**src/rtl/axis_traffic_gen_chk.sv**
```systemverilog
// AXI-Stream traffic generator plus loopback self-checker.
// The generator emits packets whose lengths step from MIN_PKT_BYTES up to
// MAX_PKT_BYTES and then wrap. Lane j of each beat carries (S + j) mod 256,
// where S is the running stream byte count. The checker regenerates the same
// sequence, counts mismatching beats, and reports a verdict once the return
// path has been idle for long enough.
// Optional macro TRAFFIC_BACKPRESSURE_EN: an LFSR inserts tx bubbles and drops
// rx ready.

// Produces the expected byte and keep bit for one lane, given the beat's byte
// base and the number of valid lanes.
module axis_tgc_lane #(
    parameter int LANE = 0,
    parameter int LW   = 5
) (
    input  logic [7:0]    base,
    input  logic [LW-1:0] nlanes,
    output logic [7:0]    exp_byte,
    output logic          exp_keep
);
    localparam logic [LW-1:0] IDX = LW'(LANE);
    localparam logic [7:0]    OFS = 8'(LANE);

    // valid lanes are contiguous from lane 0; invalid lanes read as zero
    always_comb begin
        exp_keep = (IDX < nlanes);
        exp_byte = exp_keep ? (base + OFS) : 8'h00;
    end
endmodule


```
**config.mk**
```make
export PLATFORM = asap7
export DESIGN_NAME = axis_tgc_lane
export DESIGN_NICKNAME = d
export VERILOG_FILES = /design/src/rtl/axis_traffic_gen_chk.sv
export SDC_FILE = /design/constraint.sdc
export NUM_CORES = 1
export LEC_CHECK = 0
export ABC_AREA = 1
export BUFFER_PORTS_ARGS = -buffer_cell BUFx2_ASAP7_75t_R
export CAP_MARGIN = 10
export CORE_AREA = 1 1 5.1 5.3
export CORNER = TC
export DETAILED_ROUTE_END_ITERATION = 10
export DIE_AREA = 0 0 6.1 6.3
export GPL_ROUTABILITY_DRIVEN = 0
export PLACE_DENSITY = 0.35
export SLEW_MARGIN = 20
export SYNTH_ARGS = -nofsm -noshare
export SYNTH_HDL_FRONTEND = slang
export SYNTH_SLANG_ARGS = --single-unit
```
**constraint.sdc**
```tcl
# times in ps, capacitances in fF
create_clock -name vclk -period 80
set_clock_uncertainty 15 [all_clocks]
set_input_delay 0 -clock vclk [all_inputs]
set_output_delay 0 -clock vclk [all_outputs]
set_load 1 [all_outputs]
```
==> results.json, run 1 <==
{
  "finalHoldViolCount": 0,
  "place_inst": 71,
  "final_core_util_pct": 35.4,
  "wl_um": 79,
  "finalCritPeriodShare_pct": 106,
  "multi_input_area_um2": 1.90,
  "grt_pass1_wl_um": 132,
  "grt_max_degree": 6,
  "seqCellArea_um2": 0,
  "path_class": "in2out",
  "hold_path.class": "in2out",
  "fin_ws_ps": -4.46,
  "synth-simple-area-share_pct": 29.0,
  "maxSlewViolCount": 0,
  "fillCellCount": 100,
  "die_area_um2": 38.4,
  "fin_area_um2": 5.80,
  "status": "finished, violations left",
  "synth_comb_area_leader": "compound AO/OA/AOI/OAI gates",
  "ys_types": 5,
  "synth-compound-area-share_pct": 51.6,
  "fp-row-count": 15,
  "vias": 258,
  "areaGrowthSynthToFinish_pct": 221,
  "cts_setup_buffers": 0,
  "synth_area_leaders": "AOI21x1 (52%), INVx1 (19%), NOR3x2 (16%)",
  "yosysTopAreaCell": "AOI21x1",
  "yosysSeqAreaShare_pct": 0,
  "violations": "negative setup slack",
  "ios": 22,
  "final_cell_mix": "BUFx3 (9), INVx1 (8), AOI21x1 (8), BUFx2 (8), BUFx12f (5)",
  "avgRoutedWirePerCell_um": 1.08,
  "num_antenna_cells": 0,
  "pre_cts_ws_ps": -24.5,
  "power-per-cell-area_mw_per_mm2": 10300,
  "seq_cells": 0,
  "start_util_pct": 11.0,
  "cp_max_fo": 5,
  "setup_tns_ps": -19.9,
  "worst_hold_slack_ps": 28.0,
  "nets": 58,
  "period_needed_ps": 84.5,
  "cp-end-kind": "output port",
  "maxCapViolCount": 0,
  "power_leakage_nw": 4.82,
  "required_ps": 65,
  "ir_drop_mv": 1.40,
  "setup_viol": 9,
  "synth_nets": 32,
  "nClkBuffers": 0,
  "slew_headroom_pct": 90.2,
  "overflow": 0,
  "layout_commonest_cell": "BUFx3",
  "crit_path_start_kind": "primary input",
  "grt_use_total_pct": 2.71,
  "avgSynthCellArea_um2": 0.0952,
  "rsz0062_at_grt": "yes",
  "die-height_um": 6.30,
  "antenna_left": 0,
  "placed_cell_area_um2": 4.29,
  "viasPerCell": 3.53,
  "synth-warning-count": 1,
  "grt_pass1_vias": 287,
  "hpwlAfterDp_um": 63.5,
  "die_width_um": 6.10,
  "port_buffers": 22,
  "synth_fa_ha_area_share_pct": 0,
  "stdcell_count": 73,
  "drtIter0Drc": 6,
  "drt_pass1_iterations": 2,
  "synth_xor_area_share_pct": 0,
  "design.core.area_um2": 16.4,
  "wl_m2_um": 21,
  "top_layer": "M5",
  "fmax_ghz": 11.8,
  "syn_area_um2": 1.81,
  "arrival_ps": 69,
  "power_uw": 59.8,
  "drive_above_1_share_pct": 60.5,
  "wl_m3_um": 34,
  "m4_length_um": 11,
  "drc_errors": 0,
  "synth_cells": 19,
  "synth_top_area_share_pct": 51.6,
  "worst_pin_slew_ps": 31.3
}
where the power goes:
group          internal, mW  switching (mW)
Combinational        0.0365          0.0233
Clock                     0               0
Sequential                0               0
Total                0.0365          0.0233
final cells by class:
type	count	share of cell area, %
Timing Repair Buffer	22	46.2
Inverter	8	6.03
Tap cell	30	15.1
Multi-Input combinational cell	13	32.7
critical path, stage by stage:
cell     delay (ps)
BUFx12f          13
NOR3x2           20
AOI21x1          16
BUFx3            19
timing repair:
item / in CTS / in global routing
setup endpoints to repair: 9 / 9
endpoints found under the hold margin: 0 / 0
pin swaps: 12 / 12
resized for setup: 27 / 4
cloned: 2 / 0
hold buffers: 0 / 0
final timing paths:
check                 startpoint  slack (ps)     endpoint  cells past startpoint
worst min-delay path     base[2]          28  exp_byte[2]                      4
worst max-delay path   nlanes[0]          -4  exp_byte[5]                      4
cells in the mapped netlist:
library cell and number:
NOR3x2 1, INVx1 8, NAND2x1 1, AOI21x1 8, NOR2x2 1
metal layers:
metal  global-route usage [%]  vias to the layer above
M1                          -                      108
M2                       4.58                      110
M3                       5.13                       24
M4                       1.61                       16
M5                       2.07                        0
M6                          0                        0
M7                          0                        -
logic make-up after synthesis:
group / Yosys count
buffers and inverters: 8
AOI/OAI and AO/OA: 8
and+or+nand+nor: 3
Note: power is estimated with default switching activity, not from simulation.
==> run 2, diff against run 1 <==
--- a/config.mk
+++ b/config.mk
@@ -13,7 +13,9 @@
 export DETAILED_ROUTE_END_ITERATION = 10
 export DIE_AREA = 0 0 6.1 6.3
 export GPL_ROUTABILITY_DRIVEN = 0
+export GPL_TIMING_DRIVEN = 0
 export PLACE_DENSITY = 0.35
+export RECOVER_POWER = 25
 export SLEW_MARGIN = 20
 export SYNTH_ARGS = -nofsm -noshare
 export SYNTH_HDL_FRONTEND = slang
==> run 2 against run 1 <==
Effect of this change: the flow still finishes with violations (negative setup slack); sequential share of layout area unchanged; design area unchanged; first-iteration DRC count down 100%; setup slack worse by 0.45 ps; hold slack better by 0.086 ps; power up 0.52%; highest routed layer unchanged; final cell count unchanged; count of clock-buffer cells in the layout unchanged; via count unchanged; critical endpoint is now exp_byte[7]; fmax down 0.53%; largest cell class unchanged; critical path depth unchanged.
==> results.json, run 2 (synthesized netlist as in run 1, its figures left out) <==
{
  "vias": 258,
  "busiest_layer": "M3",
  "design.core.area_um2": 16.4,
  "nets": 58,
  "seqCellArea_um2": 0,
  "grt_pass1_vias": 270,
  "period_needed_ps": 84.9,
  "arrival_ps": 70,
  "maxSlewViolCount": 0,
  "power_uw": 60.1,
  "grt_pass1_wl_um": 124,
  "antenna_left": 0,
  "finalHoldViolCount": 0,
  "fp-row-count": 15,
  "drive_above_1_share_pct": 60.5,
  "worst_hold_slack_ps": 28.1,
  "start_util_pct": 11.0,
  "overflow": 0,
  "grt_use_total_pct": 2.65,
  "hold_path.class": "in2out",
  "finalCritPeriodShare_pct": 106,
  "ios": 22,
  "seq_cells": 0,
  "die-height_um": 6.30,
  "drt_pass1_iterations": 1,
  "required_ps": 65,
  "setup_tns_ps": -30.5,
  "power-per-cell-area_mw_per_mm2": 10400,
  "nClkBuffers": 0,
  "viasPerCell": 3.53,
  "grt_use_m3_pct": 6.18,
  "status": "finished, violations left",
  "violations": "negative setup slack",
  "die_area_um2": 38.4,
  "use_m2_pct": 4.07,
  "avgRoutedWirePerCell_um": 1.11,
  "placed_cell_area_um2": 4.29,
  "areaGrowthSynthToFinish_pct": 221,
  "slew_headroom_pct": 90.0,
  "num_antenna_cells": 0,
  "port_buffers": 22,
  "wl_um": 81,
  "crit_path_start_kind": "primary input",
  "maxCapViolCount": 0,
  "rsz0062_at_grt": "yes",
  "groute.layer.m4.usage_pct": 1.38,
  "cp_max_fo": 4,
  "hpwlAfterDp_um": 61.8,
  "worst_pin_slew_ps": 32.0,
  "grt_max_degree": 6,
  "drtIter0Drc": 0,
  "drc_errors": 0,
  "layout_commonest_cell": "BUFx3",
  "power_leakage_nw": 4.82,
  "final_cell_mix": "BUFx3 (9), INVx1 (8), AOI21x1 (8), BUFx2 (8), BUFx12f (5)",
  "setup_viol": 9,
  "fmax_ghz": 11.8,
  "path_class": "in2out",
  "cp-end-kind": "output port",
  "die_width_um": 6.10,
  "fin_area_um2": 5.80,
  "fin_ws_ps": -4.91,
  "ir_drop_mv": 1.57
}
==> run 2: cell counts in the layout (fill, tap and decap cells not counted) <==
Identical to the previous run, type by type.
==> run 2: critical path, cell delays in order <==
cell,delay (ps)
BUFx12f,14
NOR3x2,19
AOI21x1,15
BUFx3,20
==> run 2: cell type report <==
class	count	area, um^2
multi-input cells	13	1.90
well taps	30	0.875
inverters	8	0.350
fillers	88	10.6
repair buffers	22	2.68
==> run 2: stage by stage <==
step	std cells	worst slack (ps)	utilization, %
floorplan	19	21.5	-
global placement	71	-24.5	26.1
detailed placement	71	-23.7	26.1
CTS	73	-8.17	34.0
global route	73	-8.18	35.4
finish	73	-4.91	35.4
==> run 2: timing repair <==
action | CTS | global route
endpoints found under the setup margin | 9 | 9
gates cloned | 2 | 0
gates resized for setup | 29 | 2
pin swaps | 8 | 7
setup buffers | 0 | 0
hold buffers | 0 | 0
==> run 2: path summary, 6_finish.rpt <==
kind	startpoint	cells after the start	end	slack, ps
worst max-delay path	nlanes[1]	4	exp_byte[7]	-5
worst min-delay path	base[2]	4	exp_byte[2]	28
==> run 2: power breakdown <==
part | internal, mW | leakage [nW] | switching [mW] | total, mW
Sequential | 0 | 0 | 0 | 0
Clock | 0 | 0 | 0 | 0
Combinational | 0.0365 | 4.82 | 0.0236 | 0.0601
==> run 2: per-layer routing <==
layer | share of wire (%) | up-vias | wire length (um)
M1 | - | 107 | -
M2 | 26 | 115 | 21
M3 | 51 | 22 | 41
M4 | 12 | 14 | 10
M5 | 9.9 | 0 | 8
M6 | 0 | 0 | 0
M7 | 0 | - | 0
==> run 3, diff against run 2 <==
==> constraint.sdc (replaced) <==
# times in ps, capacitances in fF
create_clock -name vclk -period 100
set_clock_uncertainty 15 [all_clocks]
set_input_delay 0 -clock vclk [all_inputs]
set_output_delay 0 -clock vclk [all_outputs]
set_load 1 [all_outputs]
==> run 3 against run 2 <==
Effect of this change: design area is 17% lower; count of clock-buffer cells in the layout stayed put; sequential cell count stayed put; hold slack improved by 0.68 ps; wire length is 9.9% lower; die area unchanged; via count is 4.7% lower; critical path type unchanged; power fell by 40%; combinational power decreased by 40%; the flow now finishes without violations.
==> results.json, run 3 (synthesized netlist as in run 1, its figures left out) <==
{
  "cpMaxStageDelayCell": "NOR3x2",
  "grt_pass1_vias": 265,
  "crit_top_cell": "BUFx3",
  "final_cell_mix": "BUFx2 (16), INVx1 (8), AOI21x1 (8)",
  "netSwitchingPower_uw": 18.4,
  "path_class": "in2out",
  "cp.buffers_inverters": 2,
  "p_comb_share_pct": 100.0,
  "multi_input_area_um2": 1.90,
  "grt_pass1_wl_um": 119,
  "grt_use_total_pct": 2.50,
  "nClkBuffers": 0,
  "power_uw": 36.1,
  "vias": 246,
  "grt_max_degree": 6,
  "power_leakage_nw": 2.98,
  "nets": 58,
  "postCtsHoldBufs": 0,
  "power_frac_clock_pct": 0,
  "viasPerCell": 3.37,
  "maxSlewViolCount": 0,
  "rsz0062_at_grt": "no",
  "drive_above_1_share_pct": 60.5,
  "fillCellCount": 92,
  "cts_setup_buffers": 0,
  "critical_path_depth": 4,
  "die_area_um2": 38.4,
  "sw_frac_of_total_pct": 50.9,
  "setup_viol": 0,
  "fp-row-count": 15,
  "die-height_um": 6.30,
  "hold_path.class": "in2out",
  "wl_m3_um": 32,
  "crit_path_end": "exp_byte[6]",
  "power-per-cell-area_mw_per_mm2": 7510,
  "port_buffers": 22,
  "ir_drop_mv": 0.952,
  "arrival_ps": 80,
  "required_ps": 85,
  "avgRoutedWirePerCell_um": 1.00,
  "die_width_um": 6.10,
  "period_needed_ps": 95.0,
  "fmax_ghz": 10.5,
  "layout_commonest_cell": "BUFx2",
  "max_stage_delay_ps": 23,
  "num_antenna_cells": 0,
  "pwr-share-seq_pct": 0,
  "drt_pass1_iterations": 2,
  "start_util_pct": 11.0,
  "wl_um": 73,
  "crit_chain": "BUFx3, NOR3x2, AOI21x1, BUFx3",
  "seq_cells": 0,
  "drtIter0Drc": 3,
  "cpLargestDelayFamily": "buffers and inverters",
  "ios": 22,
  "hpwlAfterDp_um": 61.8,
  "design.core.area_um2": 16.4,
  "areaGrowthSynthToFinish_pct": 166,
  "maxCapViolCount": 0,
  "finalHoldViolCount": 0,
  "cp_max_fo": 5,
  "cp-end-kind": "output port",
  "critPathLaunch": "nlanes[4]",
  "crit_path_start_kind": "primary input",
  "overflow": 0,
  "drc_errors": 0,
  "p_int_uw": 17.7,
  "final_core_util_pct": 29.3,
  "finalCritPeriodShare_pct": 95.0,
  "seqCellArea_um2": 0,
  "slew_headroom_pct": 89.7,
  "m4_length_um": 8,
  "wl_m2_um": 21,
  "antenna_left": 0,
  "worst_pin_slew_ps": 33.0,
  "status": "finished clean"
}
-- run 3: changes by cell type in the layout (fill, tap and decap cells not counted) --
| cell | delta |
|---|---|
| BUFx12f | -5 |
| BUFx2 | +8 |
| BUFx3 | -3 |
-- run 3: repair_timing --
item | in CTS | in global routing
gates resized for setup | 5 | 3
setup endpoints to repair | 9 | 5
pin swaps | 2 | 3
gates cloned | 2 | 0
endpoints found under the hold margin | 0 | 0
-- run 3: routing by layer --
metal	vias up	part of all wire, %	GRT usage (%)
M1	107	-	-
M2	103	29	4.27
M3	22	44	4.88
M4	14	11	1.61
M5	0	14	1.52
M6	0	0	0
M7	-	0	0
-- run 3: worst min path at each step --
stage | startpoint | endpoint | slack (ps) | cells after the start
floorplan | base[0] | exp_byte[0] | -3 | 2
global placement | base[7] | exp_byte[7] | 29 | 4
detailed placement | base[7] | exp_byte[7] | 30 | 4
CTS | base[7] | exp_byte[7] | 30 | 4
global route | base[3] | exp_byte[3] | 31 | 4
finish | base[6] | exp_byte[6] | 29 | 4
-- run 3: area by class of cell --
cell class | instances | area share (%)
repair buffers | 22 | 35.2
well taps | 30 | 18.2
inverters | 8 | 7.27
multi-input cells | 13 | 39.4
-- run 3: through the flow --
stage / std cells / hold WS [ps] / cell area [um^2] / setup WS, ps / TNS [ps]
floorplan: 19 / -2.60 / 1.81 / 41.5 / 0
global placement: 71 / 29.5 / 4.29 / -4.50 / -35.5
detailed placement: 71 / 29.7 / 4.29 / -3.66 / -26.3
CTS: 73 / 29.8 / 4.77 / 3.09 / 0
global route: 73 / 31.2 / 4.81 / 0.411 / 0
finish: 73 / 28.8 / 4.81 / 5.00 / 0
-- run 3: power by group through the flow --
stage | sequential [mW] | combinational (mW) | clock (mW)
floorplan | 0 | 0.0127 | 0
global placement | 0 | 0.0309 | 0
detailed placement | 0 | 0.0307 | 0
CTS | 0 | 0.0359 | 0
global route | 0 | 0.0381 | 0
finish | 0 | 0.0361 | 0
-- run 3: tightest hold or removal path: cells and delay by family --
kind                   cells  cell delay [ps]
AOI/OAI and AO/OA          1                8
buffers and inverters      3               36
